--- src/rtl/dmem_arb_pkg.sv ---
// dmem_arb_pkg: shared request and grant types for the data-memory port arbiter
package dmem_arb_pkg;
  localparam int DMEM_AW = 5;
  localparam int DMEM_DW = 32;
  typedef struct packed {
    logic               valid;
    logic               we;
    logic [DMEM_AW-1:0] addr;
    logic [DMEM_DW-1:0] wdata;
  } dmem_req_t;
  typedef enum logic [1:0] {GNT_NONE, GNT_R0, GNT_R1, GNT_BOTH} dmem_gnt_e;
endpackage

--- src/rtl/dmem_arb_grant.sv ---
// dmem_arb_grant: combinational grant decision from two requests and the priority pointer
module dmem_arb_grant
  import dmem_arb_pkg::*;
(
  input  dmem_req_t r0,
  input  dmem_req_t r1,
  input  logic      prio,
  output dmem_gnt_e gnt,
  output logic      conflict
);
  logic unused_fields;
  assign unused_fields = ^{r0.addr, r0.wdata, r1.addr, r1.wdata};
  always_comb begin
    conflict = r0.valid && r1.valid && (r0.we || r1.we);
    gnt = !r0.valid ? (r1.valid ? GNT_R1 : GNT_NONE) :
          !r1.valid ? GNT_R0 :
          !conflict ? GNT_BOTH :
          prio      ? GNT_R1 : GNT_R0;
  end
endmodule

--- src/rtl/dmem_port_arbiter.sv ---
// dmem_port_arbiter: shares the dual-port DataMemory between the LSU (r0) and the debug/DMA loader (r1)
module dmem_port_arbiter
  import dmem_arb_pkg::*;
#(
  parameter int ADDR_WIDTH = DMEM_AW,
  parameter int DATA_WIDTH = DMEM_DW
) (
  input  logic                  clk,
  input  logic                  rst,
  input  logic                  r0_valid,
  output logic                  r0_ready,
  input  logic                  r0_we,
  input  logic [ADDR_WIDTH-1:0] r0_addr,
  input  logic [DATA_WIDTH-1:0] r0_wdata,
  output logic                  r0_resp_valid,
  output logic [DATA_WIDTH-1:0] r0_resp_rdata,
  input  logic                  r1_valid,
  output logic                  r1_ready,
  input  logic                  r1_we,
  input  logic [ADDR_WIDTH-1:0] r1_addr,
  input  logic [DATA_WIDTH-1:0] r1_wdata,
  output logic                  r1_resp_valid,
  output logic [DATA_WIDTH-1:0] r1_resp_rdata,
  output logic [ADDR_WIDTH-1:0] mem_addr1,
  output logic [ADDR_WIDTH-1:0] mem_addr2,
  output logic [DATA_WIDTH-1:0] mem_wd1,
  output logic [DATA_WIDTH-1:0] mem_wd2,
  output logic                  mem_we,
  input  logic [DATA_WIDTH-1:0] mem_rd1,
  input  logic [DATA_WIDTH-1:0] mem_rd2
);
  dmem_req_t             req0, req1;
  dmem_gnt_e             gnt;
  logic                  conflict, wr0, wr1;
  logic                  prio_q, prio_d;
  logic                  r0_resp_valid_q, r0_resp_valid_d, r1_resp_valid_q, r1_resp_valid_d;
  logic [DATA_WIDTH-1:0] r0_resp_rdata_q, r0_resp_rdata_d, r1_resp_rdata_q, r1_resp_rdata_d;
  // Masking valids with rst keeps both ready and mem_we low while reset is held.
  assign req0 = '{valid: r0_valid && !rst, we: r0_we, addr: r0_addr, wdata: r0_wdata};
  assign req1 = '{valid: r1_valid && !rst, we: r1_we, addr: r1_addr, wdata: r1_wdata};
  dmem_arb_grant u_grant (
    .r0       (req0),
    .r1       (req1),
    .prio     (prio_q),
    .gnt      (gnt),
    .conflict (conflict)
  );
  assign r0_ready  = gnt == GNT_R0 || gnt == GNT_BOTH;
  assign r1_ready  = gnt == GNT_R1 || gnt == GNT_BOTH;
  assign wr0       = gnt == GNT_R0 && r0_we;
  assign wr1       = gnt == GNT_R1 && r1_we;
  assign mem_we    = wr0 || wr1;
  // A write drives its address onto both ports; a read uses only its own port.
  assign mem_addr1 = r0_ready ? r0_addr : wr1 ? r1_addr : '0;
  assign mem_addr2 = r1_ready ? r1_addr : wr0 ? r0_addr : '0;
  assign mem_wd1   = wr0 ? r0_wdata : wr1 ? r1_wdata : '0;
  assign mem_wd2   = mem_wd1;
  always_comb begin
    prio_d          = conflict ? !prio_q : prio_q;
    r0_resp_valid_d = r0_ready;
    r1_resp_valid_d = r1_ready;
    r0_resp_rdata_d = r0_ready ? (r0_we ? '0 : mem_rd1) : r0_resp_rdata_q;
    r1_resp_rdata_d = r1_ready ? (r1_we ? '0 : mem_rd2) : r1_resp_rdata_q;
  end
  always_ff @(posedge clk) begin
    if (rst) begin
      prio_q          <= 1'b0;
      r0_resp_valid_q <= 1'b0;
      r1_resp_valid_q <= 1'b0;
      r0_resp_rdata_q <= '0;
      r1_resp_rdata_q <= '0;
    end else begin
      prio_q          <= prio_d;
      r0_resp_valid_q <= r0_resp_valid_d;
      r1_resp_valid_q <= r1_resp_valid_d;
      r0_resp_rdata_q <= r0_resp_rdata_d;
      r1_resp_rdata_q <= r1_resp_rdata_d;
    end
  end
  assign r0_resp_valid = r0_resp_valid_q;
  assign r1_resp_valid = r1_resp_valid_q;
  assign r0_resp_rdata = r0_resp_rdata_q;
  assign r1_resp_rdata = r1_resp_rdata_q;
endmodule

--- config.mk ---
export PLATFORM = ihp-sg13g2
export DESIGN_NAME = dmem_port_arbiter
export DESIGN_NICKNAME = d
export VERILOG_FILES = /design/src/rtl/dmem_arb_pkg.sv /design/src/rtl/dmem_arb_grant.sv /design/src/rtl/dmem_port_arbiter.sv
export SDC_FILE = /design/constraint.sdc
export NUM_CORES = 1
export LEC_CHECK = 0
export BUFFER_PORTS_ARGS = -buffer_cell sg13g2_buf_2
export CORE_MARGIN = 20
export CORE_UTILIZATION = 45
export CTS_CLUSTER_DIAMETER = 50
export DETAILED_ROUTE_END_ITERATION = 8
export HOLD_SLACK_MARGIN = 0.08
export PLACE_DENSITY_LB_ADDON = 0.15
export SKIP_LAST_GASP = 1
export SLEW_MARGIN = 20
export SYNTH_ARGS = -nofsm -noshare
export SYNTH_HDL_FRONTEND = slang
export SYNTH_HIERARCHICAL = 1
export SYNTH_SLANG_ARGS = --single-unit
--- constraint.sdc ---
create_clock -name clk -period 2.2 [get_ports clk]
set_input_delay 0.44 -clock clk [delete_from_list [all_inputs] [get_ports clk]]
set_output_delay 0.44 -clock clk [all_outputs]
set_load 0.005 [all_outputs]
--- ihp-sg13g2_excerpts/config.mk ---
# From ihp-sg13g2/config.mk (excerpt)
# A value set with ?= is a default, which the design's own settings replace.
export DONT_USE_CELLS += \
sg13g2_lgcp_1 \
sg13g2_sighold \
sg13g2_slgcp_1 \
sg13g2_dfrbp_2
export IO_PLACER_V ?= Metal2
export IO_PLACER_H ?= Metal3
export MIN_ROUTING_LAYER    ?= Metal2
export MAX_ROUTING_LAYER    ?= Metal5
--- ihp-sg13g2_excerpts/tech.lef ---
# From ihp-sg13g2/lef/sg13g2_tech.lef (excerpt)
LAYER Metal2
  TYPE ROUTING ;
  DIRECTION VERTICAL ;
  PITCH 0.48 ;
  WIDTH 0.20 ;
END Metal2
LAYER Metal3
  TYPE ROUTING ;
  DIRECTION HORIZONTAL ;
  PITCH 0.42 ;
  WIDTH 0.20 ;
END Metal3
LAYER Metal4
  TYPE ROUTING ;
  DIRECTION VERTICAL ;
  PITCH 0.48 ;
  WIDTH 0.20 ;
END Metal4
LAYER Metal5
  TYPE ROUTING ;
  DIRECTION HORIZONTAL ;
  PITCH 0.42 ;
  WIDTH 0.20 ;
END Metal5
# From ihp-sg13g2/lef/sg13g2_stdcell.lef (excerpt)
SITE CoreSite
  CLASS CORE ;
  SIZE 0.48 BY 3.78 ;
END CoreSite
--- ihp-sg13g2_excerpts/setRC.tcl ---
# From ihp-sg13g2/setRC.tcl (excerpt)
# Resistance in kohm and capacitance in pF, per um of wire. Final timing uses extracted values instead.
set_layer_rc -layer Metal2 -resistance 2.53519E-03 -capacitance 1.69121E-04
set_layer_rc -layer Metal3 -resistance 1.54329E-03 -capacitance 1.82832E-04
set_layer_rc -layer Metal4 -resistance 6.31424E-04 -capacitance 1.66454E-04
set_layer_rc -layer Metal5 -resistance 6.84051E-04 -capacitance 8.57431E-05
set_wire_rc -signal -resistance 2.07259E-03 -capacitance 1.73072E-04
set_wire_rc -clock -resistance 2.48603E-03 -capacitance 1.44812E-04
--- ihp-sg13g2_excerpts/cells.lib ---
/* Excerpt of the cell library that the flow read, with its values unchanged. It holds, for a
   selection of cell families, the type with the most instances after synthesis of the first run.
   Some cells of the worst setup path after layout of the first run are included. Some of that
   path's arcs have their delay table, with only the index points near the path's slews and loads.
   Of an arc's conditions, only those that set its delay on the path are kept. Other cells,
   attributes and tables are omitted. */
/* ihp-sg13g2/lib/sg13g2_stdcell_typ_1p20V_25C.lib */
library (sg13g2_stdcell_typ_1p20V_25C) {
  delay_model : table_lookup;
  capacitive_load_unit (1,pf);
  leakage_power_unit : "1pW";
  time_unit : "1ns";
  voltage_unit : "1V";
  nom_temperature : 25;
  nom_voltage : 1.2;
  operating_conditions (sg13g2_stdcell_typ_1p20V_25C) {
    process : 1;
    temperature : 25;
    voltage : 1.2;
  }
  lu_table_template (TIMING_DELAY_7x7ds1) {
    variable_1 : input_net_transition;
    variable_2 : total_output_net_capacitance;
  }
  cell (sg13g2_a21oi_1) {
    area : 9.072;
    cell_leakage_power : 114.477;
    pin (Y) {
      direction : "output";
      function : "!((A1*A2)+B1)";
    }
    pin (A1) {
      direction : "input";
      capacitance : 0.00301392;
    }
    pin (A2) {
      direction : "input";
      capacitance : 0.00304949;
    }
    pin (B1) {
      direction : "input";
      capacitance : 0.00287829;
    }
  }
  cell (sg13g2_a21oi_2) {
    area : 14.5152;
    pin (Y) {
      direction : "output";
      function : "!((A1*A2)+B1)";
      timing () {
        related_pin : "B1";
        timing_sense : negative_unate;
        timing_type : combinational;
        when : "(A1 * !A2)";
        cell_rise (TIMING_DELAY_7x7ds1) {
          index_1 ("0.0186, 0.0966");
          index_2 ("0.001, 0.0468");
          values ( \
            "0.0401992, 0.177198", \
            "0.0660543, 0.212434" \
          );
        }
      }
    }
    pin (A1) {
      direction : "input";
      capacitance : 0.00581304;
    }
    pin (A2) {
      direction : "input";
      capacitance : 0.00608028;
    }
    pin (B1) {
      direction : "input";
      capacitance : 0.00564011;
    }
  }
  cell (sg13g2_buf_1) {
    area : 7.2576;
    cell_leakage_power : 110.317;
    pin (X) {
      direction : "output";
      function : "A";
    }
    pin (A) {
      direction : "input";
      capacitance : 0.00226339;
    }
  }
  cell (sg13g2_dfrbpq_1) {
    area : 48.9888;
    cell_leakage_power : 510.516;
    pin (Q) {
      direction : "output";
      function : "IQ";
    }
    pin (CLK) {
      direction : "input";
      capacitance : 0.00276968;
    }
    pin (D) {
      direction : "input";
      capacitance : 0.00141962;
    }
    pin (RESET_B) {
      direction : "input";
      capacitance : 0.00508666;
    }
    ff (IQ,IQN) {
      clear : "RESET_B'";
      clocked_on : "CLK";
      next_state : "D";
    }
  }
  cell (sg13g2_inv_1) {
    area : 5.4432;
    pin (Y) {
      direction : "output";
      function : "!(A)";
      timing () {
        related_pin : "A";
        timing_sense : negative_unate;
        timing_type : combinational;
        cell_fall (TIMING_DELAY_7x7ds1) {
          index_1 ("0.0966, 0.174");
          index_2 ("0.001, 0.0234");
          values ( \
            "0.0396842, 0.11785", \
            "0.0504068, 0.151895" \
          );
        }
      }
    }
    pin (A) {
      direction : "input";
      capacitance : 0.00286745;
    }
  }
  cell (sg13g2_nand2_2) {
    area : 10.8864;
    pin (Y) {
      direction : "output";
      function : "!(A*B)";
      timing () {
        related_pin : "B";
        timing_sense : negative_unate;
        timing_type : combinational;
        cell_fall (TIMING_DELAY_7x7ds1) {
          index_1 ("0.174, 0.3294");
          index_2 ("0.001, 0.0468");
          values ( \
            "0.0707263, 0.201703", \
            "0.0874377, 0.253501" \
          );
        }
      }
    }
    pin (A) {
      direction : "input";
      capacitance : 0.00559162;
    }
    pin (B) {
      direction : "input";
      capacitance : 0.00571313;
    }
  }
  cell (sg13g2_nand3b_1) {
    area : 12.7008;
    cell_leakage_power : 134.524;
    pin (Y) {
      direction : "output";
      function : "!(!A_N*B*C)";
    }
    pin (A_N) {
      direction : "input";
      capacitance : 0.00222256;
    }
    pin (B) {
      direction : "input";
      capacitance : 0.00297309;
    }
    pin (C) {
      direction : "input";
      capacitance : 0.00298984;
    }
  }
  cell (sg13g2_nor2b_1) {
    area : 9.072;
    pin (Y) {
      direction : "output";
      function : "!(A+!B_N)";
      timing () {
        related_pin : "A";
        timing_sense : negative_unate;
        timing_type : combinational;
        cell_rise (TIMING_DELAY_7x7ds1) {
          index_1 ("0.0186, 0.0966, 0.174");
          index_2 ("0.001, 0.0234, 0.039");
          values ( \
            "0.035322, 0.168088, 0.258256", \
            "0.0582541, 0.20336, 0.293643", \
            "0.0706163, 0.236802, 0.328509" \
          );
        }
      }
    }
    pin (A) {
      direction : "input";
      capacitance : 0.00292348;
    }
    pin (B_N) {
      direction : "input";
      capacitance : 0.00226593;
    }
  }
  cell (sg13g2_o21ai_1) {
    area : 9.072;
    pin (Y) {
      direction : "output";
      function : "!((A1+A2)*B1)";
      timing () {
        related_pin : "A2";
        timing_sense : negative_unate;
        timing_type : combinational;
        cell_rise (TIMING_DELAY_7x7ds1) {
          index_1 ("0.0186, 0.0966");
          index_2 ("0.001, 0.0234");
          values ( \
            "0.0584838, 0.216364", \
            "0.0878974, 0.251992" \
          );
        }
      }
    }
    pin (A1) {
      direction : "input";
      capacitance : 0.00337155;
    }
    pin (A2) {
      direction : "input";
      capacitance : 0.0033406;
    }
    pin (B1) {
      direction : "input";
      capacitance : 0.00320963;
    }
  }
}
Use of the excerpt's cells after synthesis of the first run:

Cells by type
* dfrbpq_1: count 67, area of all instances 3282.2 um^2
* a21oi_1: count 66, area of all instances 598.8 um^2
* nand3b_1: count 64, area of all instances 812.9 um^2
* buf_1: count 48, area of all instances 348.4 um^2
* o21ai_1: count 42, area of all instances 381.0 um^2
* nand2_2: count 19, area of all instances 206.8 um^2
* nor2b_1: count 5, area of all instances 45.4 um^2
* inv_1: count 2, area of all instances 10.9 um^2
* types not in the excerpt (14): count 169, area of all instances 1723.7 um^2
* all cells: count 482, area of all instances 7410.0 um^2

Worst setup path after layout of the first run, arc by arc:

Extracted parasitics: loads include the wires, and delays are computed at the effective capacitance, not at the whole load.

* kind: input to output
* input arrival: 0.4400 ns

Arc by arc
* buf_2: pins A -> X, edge in and out fall -> fall, input wire delay 0.0000 ns, slew at the input 0.0001 ns, load 0.0344 pF, cell delay 0.0964 ns
* nor2b_1: pins A -> Y, edge in and out fall -> rise, input wire delay 0.0010 ns, slew at the input 0.0643 ns, load 0.0131 pF, cell delay 0.1244 ns
* inv_1: pins A -> Y, edge in and out rise -> fall, input wire delay 0.0002 ns, slew at the input 0.1274 ns, load 0.0075 pF, cell delay 0.0691 ns
* a21oi_2: pins B1 -> Y, edge in and out fall -> rise, input wire delay 0.0000 ns, slew at the input 0.0475 ns, load 0.0188 pF, cell delay 0.1044 ns
* and2_1: pins A -> X, edge in and out rise -> rise, input wire delay 0.0002 ns, slew at the input 0.1026 ns, load 0.0218 pF, cell delay 0.1649 ns
* buf_1: pins A -> X, edge in and out rise -> rise, input wire delay 0.0002 ns, slew at the input 0.0997 ns, load 0.0516 pF, cell delay 0.2283 ns
* nand2_2: pins B -> Y, edge in and out rise -> fall, input wire delay 0.0010 ns, slew at the input 0.2147 ns, load 0.0071 pF, cell delay 0.0938 ns
* o21ai_1: pins A2 -> Y, edge in and out fall -> rise, input wire delay 0.0001 ns, slew at the input 0.0545 ns, load 0.0125 pF, cell delay 0.1546 ns
* buf_2: pins A -> X, edge in and out rise -> rise, input wire delay 0.0002 ns, slew at the input 0.1564 ns, load 0.0084 pF, cell delay 0.1238 ns

* arrival time: 1.6028 ns
* data required time: 1.7600 ns
* slack: 0.1572 ns

==> impl_table.tex, run 1 <==
\begin{tabular}{lr}
\hline
Metric & Value \\
\hline
\multicolumn{2}{l}{\textbf{Synth}} \\
\quad Synthesized-area fraction occupied by and/or/nand/nor cells & 30.3\% \\
\quad Cell type with the largest total area after synthesis & sg13g2\_dfrbpq\_1 \\
\quad Cell area after technology mapping & 7410 um2 \\
\quad Synthesized netlist cell count & 482 \\
\quad Xor and xnor area share after synthesis & 0.196\% \\
\quad Proportion of synthesized area in mux cells & 0.245\% \\
\quad Fraction of the yosys area taken by sequential cells & 44.3\% \\
\quad Average size of a mapped cell & 15.4 um2 \\
\quad Predominant post-synthesis flop cell & sg13g2\_dfrbpq\_1 \\
\quad Flip-flop and latch count after synthesis & 67 \\
\quad Post-synthesis compound-gate area fraction & 13.2\% \\
\quad Largest cells by area after synthesis & sg13g2\_dfrbpq\_1 (44\%), sg13g2\_nand3b\_1 (11\%), sg13g2\_a21oi\_1 (8.1\%) \\
\quad Number of distinct library cell variants in the gate-level netlist after synthesis & 22 \\
\quad Main combinational cell family by area after synthesis & simple AND/OR/NAND/NOR gates \\
\quad Top cell type's share of synthesized area & 44.3\% \\
\quad Warning count from the yosys run & 4 \\
\multicolumn{2}{l}{\textbf{Timing}} \\
\quad Relative slew slack & 91.4\% \\
\quad Max Clock Freq & 490 MHz \\
\quad Period Utilization, post-route & 92.9\% \\
\quad Final hold slack & 297 ps \\
\quad Slew @ Worst Pin & 215 ps \\
\quad Final Hold Violating Endpoints & 0 \\
\quad Final setup vio count & 0 \\
\quad Setup TNS & 0 ps \\
\quad Unrepaired setup endpoints after global routing & false \\
\quad Max-fanout violation count & 1 \\
\quad Final worst-path setup slack & 157 ps \\
\quad Pins over their slew limit & 0 \\
\quad Final setup skew & 6.24 ps \\
\quad Final critical-path required period & 2040 ps \\
\multicolumn{2}{l}{\textbf{Clock tree}} \\
\quad Clock tree sinks & 67 \\
\quad Clock latency reported for the late side of the worst-skew pair & 330 ps \\
\quad Root buffer cell & sg13g2\_buf\_4 \\
\quad Clock H-tree levels & 4 \\
\quad Max Buffers Root-to-Sink & 2 \\
\quad Clock slew at the register clock pins of the worst setup and hold paths & 30 ps \\
\quad Count of hold buffers inserted by post-cts repair & 0 \\
\quad CTS tree & done \\
\quad Number of buffers inserted during clock tree synthesis & 17 \\
\multicolumn{2}{l}{\textbf{Routing}} \\
\quad Number of remaining DRC errors & 0 \\
\quad Router iterations before antenna repair & 4 \\
\quad Detailed Route WL & 22.0 mm \\
\quad Post-DR wirelength/cell & 25.4 um \\
\quad Via count & 4352 \\
\quad Detailed-route vias per instance & 5.03 \\
\quad Violation count after the first detailed-routing iteration & 168 \\
\quad Antenna violation net count after detailed routing & 0 \\
\multicolumn{2}{l}{\textbf{Worst hold path}} \\
\quad Cell depth of the worst hold path & 2 \\
\quad Endpoint with the worst hold slack & r1\_resp\_rdata[9] \\
\quad Min-Delay Path Class & reg -> reg \\
\quad Startpoint of the lowest-slack hold path & r1\_resp\_rdata[9] \\
\multicolumn{2}{l}{\textbf{Placement}} \\
\quad Worst slack at placement & 44.3 ps \\
\quad Post-placement cell area & 10200 um2 \\
\quad Global placement routability congestion & 0.655 \\
\quad Post-DP HPWL & 18.8 mm \\
\quad Placed Cells & 831 \\
\quad Number of buffer cells added on primary ports & 286 \\
\multicolumn{2}{l}{\textbf{Power}} \\
\quad IR drop worst, VDD & 4.16 mV \\
\quad Combinational share of power & 12.5\% \\
\quad Net Switching & 0.555 mW \\
\quad Overall power consumption & 3.01 mW \\
\quad Pwr Density & 280 nW/um2 \\
\quad Switching portion of total power & 18.4\% \\
\quad Int Power & 2.46 mW \\
\quad Proportion of power drawn by the clock network & 31.0\% \\
\quad Standby leakage power & 388 nW \\
\quad Fraction of power consumed by sequential logic & 56.4\% \\
\multicolumn{2}{l}{\textbf{Cells and area}} \\
\quad Number of cells in the finished layout apart from fillers & 865 \\
\quad Final \#Nets & 998 \\
\quad Design Area, Final & 10700 um2 \\
\quad Fraction of final layout cells with drive strength greater than 1 & 38.6\% \\
\quad Final core occ & 67.2\% \\
\quad Diode count & 0 \\
\quad Area of the multi-input gates & 3260 um2 \\
\quad Fill count & 861 \\
\quad Synth-to-layout area growth & 44.9\% \\
\quad Register area & 3280 um2 \\
\multicolumn{2}{l}{\textbf{Critical path}} \\
\quad Peak fanout along the critical path & 8 \\
\quad Reg-to-reg slack, setup & 620 ps \\
\quad Critical Path AT & 1600 ps \\
\quad Type of element launching the critical path & input port \\
\quad Critical register-to-register path startpoint & prio\_q \\
\quad Required @ worst endpoint & 1760 ps \\
\quad Logic depth of the worst register-to-register path & 9 \\
\quad Type of the worst setup path & in -> out \\
\quad Worst r2r dst & r0\_resp\_rdata[27] \\
\quad Endpoint kind of the worst setup timing path & output port \\
\multicolumn{2}{l}{\textbf{Global routing}} \\
\quad Total global routing overflow & 0 \\
\quad Maximum number of pins on one net before global-route repair & 17 \\
\quad Global-route wire length before repair & 32.5 mm \\
\quad Vias in the first global route & 4667 \\
\quad Tot GR Track Use & 10.2\% \\
\quad Antenna violations before repair & 0 \\
\multicolumn{2}{l}{\textbf{Die}} \\
\quad Horiz. Die Dim & 168 um \\
\quad Core area & 16000 um2 \\
\quad Num rows & 33 \\
\quad Vertical die dimension & 168 um \\
\quad Ports placed on the boundary & 287 \\
\quad Initial standard-cell utilization of the core & 46.4\% \\
\quad Die area & 28300 um2 \\
\quad TAP cells & 0 \\
\multicolumn{2}{l}{\textbf{Run}} \\
\quad Max-cap violations & 0 \\
\multicolumn{2}{l}{\textbf{Outcome}} \\
\quad Outcome & finished, violations left \\
\quad Violations in the final reports & fanout limit \\
\hline
\end{tabular}
[synthesized netlist by cell type (all sizes together) (2+ instances only)]
| cell | count |
|---|---|
| nand3b | 64 |
| nand2b | 64 |
| a21oi | 66 |
| o21ai | 42 |
| and2 | 3 |
| inv | 2 |
| nand2 | 52 |
| buf | 78 |
| dfrbpq | 67 |
| nor2b | 6 |
| nand3 | 32 |
[layer usage]
| layer | track usage, % | vias up | wire [um] |
|---|---|---|---|
| Metal3 | 16.6 | 70 | 9970 |
| Metal1 | - | 2340 | - |
| Metal2 | 25.2 | 1942 | 11500 |
| Metal4 | 0.226 | 0 | 471 |
| Metal5 | 0 | - | 0 |
[power groups by stage]
stage | combinational, mW | sequential, mW | clock [mW]
after global placement | 0.367 | 1.72 | 0
final | 0.378 | 1.70 | 0.934
after floorplan | 0.197 | 1.72 | 0
after CTS | 0.375 | 1.70 | 0.958
after detailed placement | 0.373 | 1.72 | 0
after global routing | 0.415 | 1.70 | 1.01
[how the worst max path moves through the flow]
stage | startpoint | endpoint | cells after the start
after floorplan | rst | mem_wd2[12] | 11
after global placement | rst | r0_resp_rdata[27] | 11
after detailed placement | rst | mem_wd2[13] | 10
after CTS | rst | mem_wd2[13] | 10
after global routing | rst | mem_wd1[24] | 10
final | rst | mem_wd2[28] | 9
[registers in the layout, summed over array words and instances, names as in the netlist]
register / flops
r0_resp_rdata: 32
r0_resp_valid: 1
r1_resp_valid: 1
r1_resp_rdata: 32
prio_q: 1
[critical path: stages]
cell	delay, ps
sg13g2_buf_2	100
sg13g2_nor2b_1	120
sg13g2_inv_1	70
sg13g2_a21oi_2	100
sg13g2_and2_1	160
sg13g2_buf_1	230
sg13g2_nand2_2	90
sg13g2_o21ai_1	150
sg13g2_buf_2	120
[cell usage in the layout, fill, tap and decap left out]
cell             synthesis  layout
sg13g2_or2_1             1       1
sg13g2_nand2_1          33      33
sg13g2_nand3_1          32      32
sg13g2_xnor2_1           1       1
sg13g2_buf_1            48      69
sg13g2_nor2b_2           1       1
sg13g2_and2_1            3       3
sg13g2_nor2_1            1       1
sg13g2_nand2b_1         64      64
sg13g2_inv_1             2      15
sg13g2_nor2b_1           5       5
sg13g2_o21ai_1          42      42
sg13g2_nand3b_1         64      64
sg13g2_buf_4             0       2
sg13g2_buf_8            11      19
sg13g2_buf_2            17     292
sg13g2_a21oi_2           0       1
sg13g2_dfrbpq_1         67      67
sg13g2_nand2_2          19      19
sg13g2_mux2_1            1       1
sg13g2_a21oi_1          66      65
sg13g2_tiehi             1      67
sg13g2_and3_1            1       1
[logic make-up (layout without fill, tap and decap cells)]
kind of cell,after synthesis,count (layout)
AOI/OAI and AO/OA,108,108
xor gates and xnor gates,1,1
buffers and inverters,80,397
DFF,67,67
muxes,1,1
other,1,67
and+or+nand+nor,224,224
[area by class of cell]
cell class | count | share of cell area (%)
Timing Repair Buffer | 365 | 30.1
Clock buffer | 17 | 3.65
Tie cell | 67 | 4.53
Sequential cell | 67 | 30.6
Clock inverter | 13 | 0.659
Inverter | 2 | 0.101
Multi-Input combinational cell | 334 | 30.4
[repair_timing]
| action | 4_1_cts | 5_1_grt |
|---|---|---|
| gates resized for setup | 0 | 1 |
| setup endpoints to repair | 0 | 24 |
| setup buffers | 0 | 4 |
No activity file was read; power rests on OpenSTA's default activity.
==> run 2, diff against run 1 <==
--- a/config.mk
+++ b/config.mk
@@ -7,8 +7,8 @@
 export LEC_CHECK = 0
 export BUFFER_PORTS_ARGS = -buffer_cell sg13g2_buf_2
 export CORE_MARGIN = 20
-export CORE_UTILIZATION = 45
-export CTS_CLUSTER_DIAMETER = 50
+export CORE_UTILIZATION = 48
+export CTS_BUF_LIST = sg13g2_buf_8
 export DETAILED_ROUTE_END_ITERATION = 8
 export HOLD_SLACK_MARGIN = 0.08
 export PLACE_DENSITY_LB_ADDON = 0.15
@@ -16,5 +16,4 @@
 export SLEW_MARGIN = 20
 export SYNTH_ARGS = -nofsm -noshare
 export SYNTH_HDL_FRONTEND = slang
-export SYNTH_HIERARCHICAL = 1
 export SYNTH_SLANG_ARGS = --single-unit
==> impl_table.tex, run 2 <==
\begin{tabular}{lr}
\hline
Metric & Value \\
\hline
\multicolumn{2}{l}{\textbf{Global routing}} \\
\quad Antenna violations before repair & 0 (unchanged) \\
\quad Total global routing overflow & 0 (unchanged) \\
\quad Tot GR Track Use & 11.0\% (was 10.2\%) \\
\quad Vias in the first global route & 4807 (was 4667) \\
\quad Maximum number of pins on one net before global-route repair & 17 (unchanged) \\
\quad Global-route wire length before repair & 34.8 mm (was 32.5 mm) \\
\multicolumn{2}{l}{\textbf{Die}} \\
\quad TAP cells & 0 (unchanged) \\
\quad Ports placed on the boundary & 287 (unchanged) \\
\quad Core area & 16200 um2 (was 16000 um2) \\
\quad Die area & 28900 um2 (was 28300 um2) \\
\quad Vertical die dimension & 170 um (was 168 um) \\
\quad Num rows & 33 (unchanged) \\
\quad Initial standard-cell utilization of the core & 50.2\% (was 46.4\%) \\
\quad Horiz. Die Dim & 170 um (was 168 um) \\
\multicolumn{2}{l}{\textbf{Clock tree}} \\
\quad Number of resized instances in the post-cts repair step & 0 (unchanged) \\
\quad CTS tree & done (unchanged) \\
\quad Clock slew at the register clock pins of the worst setup and hold paths & 30 ps (about the same) \\
\quad Number of post-CTS setup repair buffers & 0 (unchanged) \\
\quad Number of buffers inserted during clock tree synthesis & 17 (unchanged) \\
\quad Max Buffers Root-to-Sink & 2 (unchanged) \\
\quad Clock latency reported for the late side of the worst-skew pair & 220 ps (was 330 ps) \\
\quad Count of hold buffers inserted by post-cts repair & 0 (unchanged) \\
\quad Clock tree sinks & 67 (unchanged) \\
\quad Clock H-tree levels & 4 (unchanged) \\
\quad Root buffer cell & sg13g2\_buf\_8 (was sg13g2\_buf\_4) \\
\multicolumn{2}{l}{\textbf{Critical path}} \\
\quad Reg-to-reg slack, setup & 790 ps (was 620 ps) \\
\quad Worst r2r dst & r1\_resp\_rdata[12] (was r0\_resp\_rdata[27]) \\
\quad Required @ worst endpoint & 1760 ps (about the same) \\
\quad Worst path top cell family by delay & buffers and inverters (unchanged) \\
\quad Type of element launching the critical path & input port (unchanged) \\
\quad Critical register-to-register path startpoint & prio\_q (unchanged) \\
\quad Number of buffers and inverters on the critical path & 4 (unchanged) \\
\quad Peak fanout along the critical path & 8 (unchanged) \\
\quad Type of the worst setup path & in -> out (unchanged) \\
\quad Critical Path AT & 1590 ps (was 1600 ps) \\
\quad Library cell appearing most often on the critical path & sg13g2\_buf\_2 (unchanged) \\
\quad Endpoint kind of the worst setup timing path & output port (unchanged) \\
\quad Critical path, cell by cell & buf\_2, nor2b\_1, buf\_8, buf\_1, nand4\_1, o21ai\_1, buf\_2 (was buf\_2, nor2b\_1, inv\_1, a21oi\_2, and2\_1, buf\_1, nand2\_2, o21ai\_1, buf\_2) \\
\quad Slowest CP cell & sg13g2\_nor2b\_1 (was sg13g2\_buf\_1) \\
\quad Longest individual stage delay on the worst path & 320 ps (was 230 ps) \\
\quad Logic depth of the worst register-to-register path & 5 (was 9) \\
\multicolumn{2}{l}{\textbf{Routing}} \\
\quad Via count & 4685 (was 4352) \\
\quad Router iterations before antenna repair & 4 (unchanged) \\
\quad Detailed-route vias per instance & 5.19 (was 5.03) \\
\quad Violation count after the first detailed-routing iteration & 242 (was 168) \\
\quad Detailed Route WL & 23.9 mm (was 22.0 mm) \\
\quad Antenna violation net count after detailed routing & 0 (unchanged) \\
\quad Number of remaining DRC errors & 0 (unchanged) \\
\quad Post-DR wirelength/cell & 26.5 um (was 25.4 um) \\
\multicolumn{2}{l}{\textbf{Power}} \\
\quad Switching portion of total power & 18.6\% (was 18.4\%) \\
\quad Fraction of power consumed by sequential logic & 55.6\% (was 56.4\%) \\
\quad Int Power & 2.54 mW (was 2.46 mW) \\
\quad IR drop worst, VDD & 2.81 mV (was 4.16 mV) \\
\quad Overall power consumption & 3.13 mW (was 3.01 mW) \\
\quad Pwr Density & 276 nW/um2 (was 280 nW/um2) \\
\quad Net Switching & 0.583 mW (was 0.555 mW) \\
\quad Combinational share of power & 14.5\% (was 12.5\%) \\
\quad Proportion of power drawn by the clock network & 29.9\% (was 31.0\%) \\
\quad Standby leakage power & 381 nW (was 388 nW) \\
\multicolumn{2}{l}{\textbf{Synth}} \\
\quad Fraction of the yosys area taken by sequential cells & 40.4\% (was 44.3\%) \\
\quad Cell type with the largest total area after synthesis & sg13g2\_dfrbpq\_1 (unchanged) \\
\quad Average size of a mapped cell & 15.1 um2 (was 15.4 um2) \\
\quad Predominant post-synthesis flop cell & sg13g2\_dfrbpq\_1 (unchanged) \\
\quad Most common library cells after synthesis & sg13g2\_nor2b\_1 (80), sg13g2\_dfrbpq\_1 (67), sg13g2\_mux2\_1 (64) (was sg13g2\_dfrbpq\_1 (67), sg13g2\_a21oi\_1 (66), sg13g2\_nand2b\_1 (64), sg13g2\_nand3b\_1 (64), sg13g2\_buf\_1 (48)) \\
\quad Cell area after technology mapping & 8120 um2 (was 7410 um2) \\
\quad Warning count from the yosys run & 1 (was 4) \\
\quad Number of distinct library cell variants in the gate-level netlist after synthesis & 25 (was 22) \\
\quad Flip-flop and latch count after synthesis & 67 (unchanged) \\
\quad Synthesized netlist cell count & 537 (was 482) \\
\quad Most instantiated library cell after synthesis & sg13g2\_nor2b\_1 (was sg13g2\_dfrbpq\_1) \\
\quad Largest cells by area after synthesis & sg13g2\_dfrbpq\_1 (40\%), sg13g2\_mux2\_1 (14\%), sg13g2\_nor2b\_1 (8.9\%) (was sg13g2\_dfrbpq\_1 (44\%), sg13g2\_nand3b\_1 (11\%), sg13g2\_a21oi\_1 (8.1\%)) \\
\quad Top cell type's share of synthesized area & 40.4\% (was 44.3\%) \\
\multicolumn{2}{l}{\textbf{Cells and area}} \\
\quad Synth-to-layout area growth & 39.6\% (was 44.9\%) \\
\quad Leading cell types in the layout, fill and taps excluded & sg13g2\_buf\_2 (286), sg13g2\_nor2b\_1 (80), sg13g2\_inv\_1 (68), sg13g2\_dfrbpq\_1 (67), sg13g2\_tiehi (67) (was sg13g2\_buf\_2 (292), sg13g2\_buf\_1 (69), sg13g2\_dfrbpq\_1 (67), sg13g2\_tiehi (67), sg13g2\_a21oi\_1 (65)) \\
\quad Fraction of final layout cells with drive strength greater than 1 & 34.1\% (was 38.6\%) \\
\quad Final \#Nets & 1035 (was 998) \\
\quad Design Area, Final & 11300 um2 (was 10700 um2) \\
\quad Most common cell after layout, fill and taps aside & sg13g2\_buf\_2 (unchanged) \\
\quad Diode count & 0 (unchanged) \\
\quad Number of cells in the finished layout apart from fillers & 902 (was 865) \\
\multicolumn{2}{l}{\textbf{Placement}} \\
\quad Post-placement cell area & 10900 um2 (was 10200 um2) \\
\quad Placed Cells & 872 (was 831) \\
\quad Number of buffer cells added on primary ports & 286 (unchanged) \\
\quad Global placement routability congestion & 0.696 (was 0.655) \\
\quad Post-DP HPWL & 20.5 mm (was 18.8 mm) \\
\multicolumn{2}{l}{\textbf{Timing}} \\
\quad Relative slew slack & 86.1\% (was 91.4\%) \\
\quad Final setup vio count & 0 (unchanged) \\
\quad Final setup skew & 2.37 ps (was 6.24 ps) \\
\quad Unrepaired setup endpoints after global routing & false (unchanged) \\
\quad Final Hold Violating Endpoints & 0 (unchanged) \\
\quad Max Clock Freq & 493 MHz (was 490 MHz) \\
\quad Pins over their slew limit & 0 (unchanged) \\
\quad Slew @ Worst Pin & 349 ps (was 215 ps) \\
\quad Setup TNS & 0 ps (unchanged) \\
\quad Period Utilization, post-route & 92.2\% (was 92.9\%) \\
\quad Max-fanout violation count & 1 (unchanged) \\
\quad Final critical-path required period & 2030 ps (was 2040 ps) \\
\multicolumn{2}{l}{\textbf{Outcome}} \\
\quad Violations in the final reports & fanout limit (unchanged) \\
\quad Outcome & finished, violations left (unchanged) \\
\multicolumn{2}{l}{\textbf{Worst hold path}} \\
\quad Min-Delay Path Class & in -> reg (was reg -> reg) \\
\quad Startpoint of the lowest-slack hold path & rst (was r1\_resp\_rdata[9]) \\
\quad Endpoint with the worst hold slack & prio\_q (was r1\_resp\_rdata[9]) \\
\quad Cell depth of the worst hold path & 2 (unchanged) \\
\multicolumn{2}{l}{\textbf{Run}} \\
\quad Max-cap violations & 0 (unchanged) \\
\hline
\end{tabular}
## run 2: worst max path at each step
stage,startpoint,endpoint,slack (ps),depth (start not counted)
floorplan,rst,mem_wd2[10],570,8
global placement,r0_valid,mem_wd2[3],310,7
detailed placement,r0_valid,mem_wd2[3],230,7
CTS,r0_valid,mem_wd2[3],220,7
global route,r0_valid,mem_wd1[3],140,7
finish,r0_valid,mem_wd1[3],170,7
## run 2: power by group through the flow
stage,clock (mW),combinational (mW),sequential [mW]
2_1_floorplan,0,0.252,1.75
3_3_place_gp,0,0.440,1.75
3_5_place_dp,0,0.448,1.75
4_1_cts,0.953,0.451,1.74
5_1_grt,1.00,0.493,1.74
6_report,0.936,0.453,1.74
## run 2: through the flow
stage / util, % / setup WS (ps) / hold WS [ps]
floorplan: - / 569 / 319
global placement: 67.2 / 306 / 344
detailed placement: 67.2 / 225 / 374
CTS: 70.1 / 219 / 363
global route: 70.1 / 140 / 368
finish: 70.1 / 171 / 377
## run 2: logic make-up after synthesis
kind of cell | after synthesis | share of synthesized area (%)
flops | 67 | 40.4
mux | 64 | 14.3
buf+inv | 138 | 14.0
simple gates | 185 | 21.6
compound gates | 82 | 9.57
other cells | 1 | 0.0894
## run 2: routing by layer
layer	routed length, um	vias up	GRT usage [%]	share of wire [%]
Metal4	658	0	0.0954	2.8
Metal1	-	2451	-	-
Metal5	0	-	0	0
Metal3	11500	122	18.0	48
Metal2	11800	2112	26.9	49
## run 2: area by class of cell
class / count / area, um2
inverter: 55 / 299
sequential: 67 / 3280
fill: 788 / 4830
timing repair buffer: 352 / 3110
clock buffer: 17 / 401
clock inverter: 13 / 70.8
tie: 67 / 486
multi-input combinational: 331 / 3690
==> run 3, diff against run 2 <==
--- a/config.mk
+++ b/config.mk
@@ -6,8 +6,10 @@
 export NUM_CORES = 1
 export LEC_CHECK = 0
 export BUFFER_PORTS_ARGS = -buffer_cell sg13g2_buf_2
+export CELL_PAD_IN_SITES_DETAIL_PLACEMENT = 0
+export CELL_PAD_IN_SITES_GLOBAL_PLACEMENT = 1
 export CORE_MARGIN = 20
-export CORE_UTILIZATION = 48
+export CORE_UTILIZATION = 35
 export CTS_BUF_LIST = sg13g2_buf_8
 export DETAILED_ROUTE_END_ITERATION = 8
 export HOLD_SLACK_MARGIN = 0.08
==> impl_table.tex, run 3 (synthesized netlist as in run 2, its figures left out) <==
\begin{tabular}{lr}
\hline
Metric & Value \\
\hline
\multicolumn{2}{l}{\textbf{Die}} \\
\quad Num rows & 39 (was 33) \\
\quad TAP cells & 0 (unchanged) \\
\quad Core area & 22400 um2 (was 16200 um2) \\
\quad Ports placed on the boundary & 287 (unchanged) \\
\quad Horiz. Die Dim & 192 um (was 170 um) \\
\quad Vertical die dimension & 192 um (was 170 um) \\
\quad Die area & 37000 um2 (was 28900 um2) \\
\quad Initial standard-cell utilization of the core & 36.3\% (was 50.2\%) \\
\multicolumn{2}{l}{\textbf{Timing}} \\
\quad Max-fanout violation count & 1 (unchanged) \\
\quad Unrepaired setup endpoints after global routing & false (unchanged) \\
\quad Final Hold Violating Endpoints & 0 (unchanged) \\
\quad Slew @ Worst Pin & 258 ps (was 349 ps) \\
\quad Pins over their slew limit & 0 (unchanged) \\
\quad Setup TNS & 0 ps (unchanged) \\
\quad Period Utilization, post-route & 85.1\% (was 92.2\%) \\
\quad Final setup skew & 2.41 ps (was 2.37 ps) \\
\quad Relative slew slack & 89.7\% (was 86.1\%) \\
\quad Max Clock Freq & 534 MHz (was 493 MHz) \\
\quad Final critical-path required period & 1870 ps (was 2030 ps) \\
\quad Final setup vio count & 0 (unchanged) \\
\multicolumn{2}{l}{\textbf{Clock tree}} \\
\quad Number of post-CTS setup repair buffers & 0 (unchanged) \\
\quad CTS tree & done (unchanged) \\
\quad Number of resized instances in the post-cts repair step & 0 (unchanged) \\
\quad Max Buffers Root-to-Sink & 2 (unchanged) \\
\quad Clock tree sinks & 67 (unchanged) \\
\quad Number of buffers inserted during clock tree synthesis & 17 (unchanged) \\
\quad Clock slew at the register clock pins of the worst setup and hold paths & 30 ps (about the same) \\
\quad Clock H-tree levels & 4 (unchanged) \\
\quad Count of hold buffers inserted by post-cts repair & 0 (unchanged) \\
\quad Clock latency reported for the late side of the worst-skew pair & 220 ps (about the same) \\
\quad Root buffer cell & sg13g2\_buf\_8 (unchanged) \\
\multicolumn{2}{l}{\textbf{Critical path}} \\
\quad Critical register-to-register path startpoint & prio\_q (unchanged) \\
\quad Critical path, cell by cell & buf\_2, nor2b\_2, or2\_1, buf\_2, buf\_2, o21ai\_1, buf\_2 (was buf\_2, nor2b\_1, buf\_8, buf\_1, nand4\_1, o21ai\_1, buf\_2) \\
\quad Number of buffers and inverters on the critical path & 4 (unchanged) \\
\quad Worst r2r dst & r1\_resp\_rdata[10] (was r1\_resp\_rdata[12]) \\
\quad Logic depth of the worst register-to-register path & 5 (unchanged) \\
\quad Peak fanout along the critical path & 8 (unchanged) \\
\quad Critical Path Source & r0\_valid (unchanged) \\
\quad Worst path top cell family by delay & buffers and inverters (unchanged) \\
\quad Required @ worst endpoint & 1760 ps (about the same) \\
\quad Longest individual stage delay on the worst path & 210 ps (was 320 ps) \\
\quad Type of the worst setup path & in -> out (unchanged) \\
\quad Slowest CP cell & sg13g2\_or2\_1 (was sg13g2\_nor2b\_1) \\
\quad Critical Path AT & 1430 ps (was 1590 ps) \\
\quad Library cell appearing most often on the critical path & sg13g2\_buf\_2 (unchanged) \\
\quad Type of element launching the critical path & input port (unchanged) \\
\quad Reg-to-reg slack, setup & 830 ps (was 790 ps) \\
\quad Endpoint kind of the worst setup timing path & output port (unchanged) \\
\multicolumn{2}{l}{\textbf{Routing}} \\
\quad Detailed-route vias per instance & 5.00 (was 5.19) \\
\quad Detailed Route WL & 24.2 mm (was 23.9 mm) \\
\quad Number of remaining DRC errors & 0 (unchanged) \\
\quad Antenna violation net count after detailed routing & 0 (unchanged) \\
\quad Violation count after the first detailed-routing iteration & 160 (was 242) \\
\quad Router iterations before antenna repair & 4 (unchanged) \\
\quad Post-DR wirelength/cell & 26.9 um (was 26.5 um) \\
\quad Via count & 4504 (was 4685) \\
\multicolumn{2}{l}{\textbf{Run}} \\
\quad Max-cap violations & 0 (unchanged) \\
\multicolumn{2}{l}{\textbf{Cells and area}} \\
\quad Diode count & 0 (unchanged) \\
\quad Synth-to-layout area growth & 39.4\% (was 39.6\%) \\
\quad Leading cell types in the layout, fill and taps excluded & sg13g2\_buf\_2 (288), sg13g2\_nor2b\_1 (80), sg13g2\_inv\_1 (68), sg13g2\_dfrbpq\_1 (67), sg13g2\_tiehi (67) (was sg13g2\_buf\_2 (286), sg13g2\_nor2b\_1 (80), sg13g2\_inv\_1 (68), sg13g2\_dfrbpq\_1 (67), sg13g2\_tiehi (67)) \\
\quad Final \#Nets & 1034 (was 1035) \\
\quad Most common cell after layout, fill and taps aside & sg13g2\_buf\_2 (unchanged) \\
\quad Fraction of final layout cells with drive strength greater than 1 & 34.3\% (was 34.1\%) \\
\multicolumn{2}{l}{\textbf{Outcome}} \\
\quad Violations in the final reports & fanout limit (unchanged) \\
\quad Outcome & finished, violations left (unchanged) \\
\multicolumn{2}{l}{\textbf{Worst hold path}} \\
\quad Startpoint of the lowest-slack hold path & prio\_q (was rst) \\
\quad Endpoint with the worst hold slack & prio\_q (unchanged) \\
\quad Cell depth of the worst hold path & 2 (unchanged) \\
\quad Min-Delay Path Class & reg -> reg (was in -> reg) \\
\multicolumn{2}{l}{\textbf{Global routing}} \\
\quad Tot GR Track Use & 8.59\% (was 11.0\%) \\
\quad Antenna violations before repair & 0 (unchanged) \\
\quad Maximum number of pins on one net before global-route repair & 17 (unchanged) \\
\quad Total global routing overflow & 0 (unchanged) \\
\quad Vias in the first global route & 4951 (was 4807) \\
\quad Global-route wire length before repair & 35.1 mm (was 34.8 mm) \\
\multicolumn{2}{l}{\textbf{Placement}} \\
\quad Number of buffer cells added on primary ports & 286 (unchanged) \\
\quad Post-DP HPWL & 20.7 mm (was 20.5 mm) \\
\quad Global placement routability congestion & 0.682 (was 0.696) \\
\multicolumn{2}{l}{\textbf{Power}} \\
\quad Overall power consumption & 3.12 mW (was 3.13 mW) \\
\quad IR drop worst, VDD & 2.97 mV (was 2.81 mV) \\
\quad Standby leakage power & 744 nW (was 381 nW) \\
\quad Pwr Density & 276 nW/um2 (about the same) \\
\hline
\end{tabular}
[run 3: per-stage QoR]
step	hold slack [ps]	cells	cell area (um2)	utilization (%)	setup WS, ps
2_1_floorplan	319	603	8590	-	569
3_3_place_gp	341	871	10800	48.5	386
3_5_place_dp	342	871	10800	48.5	341
4_1_cts	341	901	11300	50.6	340
5_1_grt	344	901	11300	50.6	234
6_report	346	901	11300	50.6	328
[run 3: worst register-to-register path, stage by stage (launching register included)]
cell             delay (ps)
sg13g2_dfrbpq_1         210
sg13g2_nor2b_2          140
sg13g2_a21o_1           250
sg13g2_buf_1            190
sg13g2_buf_1            250
sg13g2_mux2_1           210
[run 3: worst max path at each step]
stage | end | slack (ps) | cells past startpoint
2_1_floorplan | mem_wd2[10] | 570 | 8
3_3_place_gp | mem_wd2[22] | 390 | 7
3_5_place_dp | mem_wd1[2] | 340 | 7
4_1_cts | mem_wd1[2] | 340 | 7
5_1_grt | mem_wd1[9] | 230 | 7
6_report | mem_wd1[7] | 330 | 7
[run 3: metal layers]
layer | GRT usage (%) | wire length, um | vias up
Metal4 | 0 | 206 | 0
Metal2 | 19.5 | 11800 | 2008
Metal5 | 0 | 0 | -
Metal1 | - | - | 2445
Metal3 | 15.3 | 12200 | 51
[run 3: power breakdown]
group          switching (mW)  total, mW  internal [mW]
Clock                   0.359      0.938          0.579
Combinational           0.203      0.447          0.244
Sequential             0.0191       1.74           1.72
Total                   0.581       3.12           2.54
[run 3: final cells by class]
type | count | area, um2
Multi-Input combinational cell | 331 | 3690
Timing Repair Buffer | 351 | 3090
Sequential cell | 67 | 3280
Tie cell | 67 | 486
Fill cell | 1393 | 11000
Inverter | 55 | 299
Clock buffer | 17 | 401
Clock inverter | 13 | 70.8
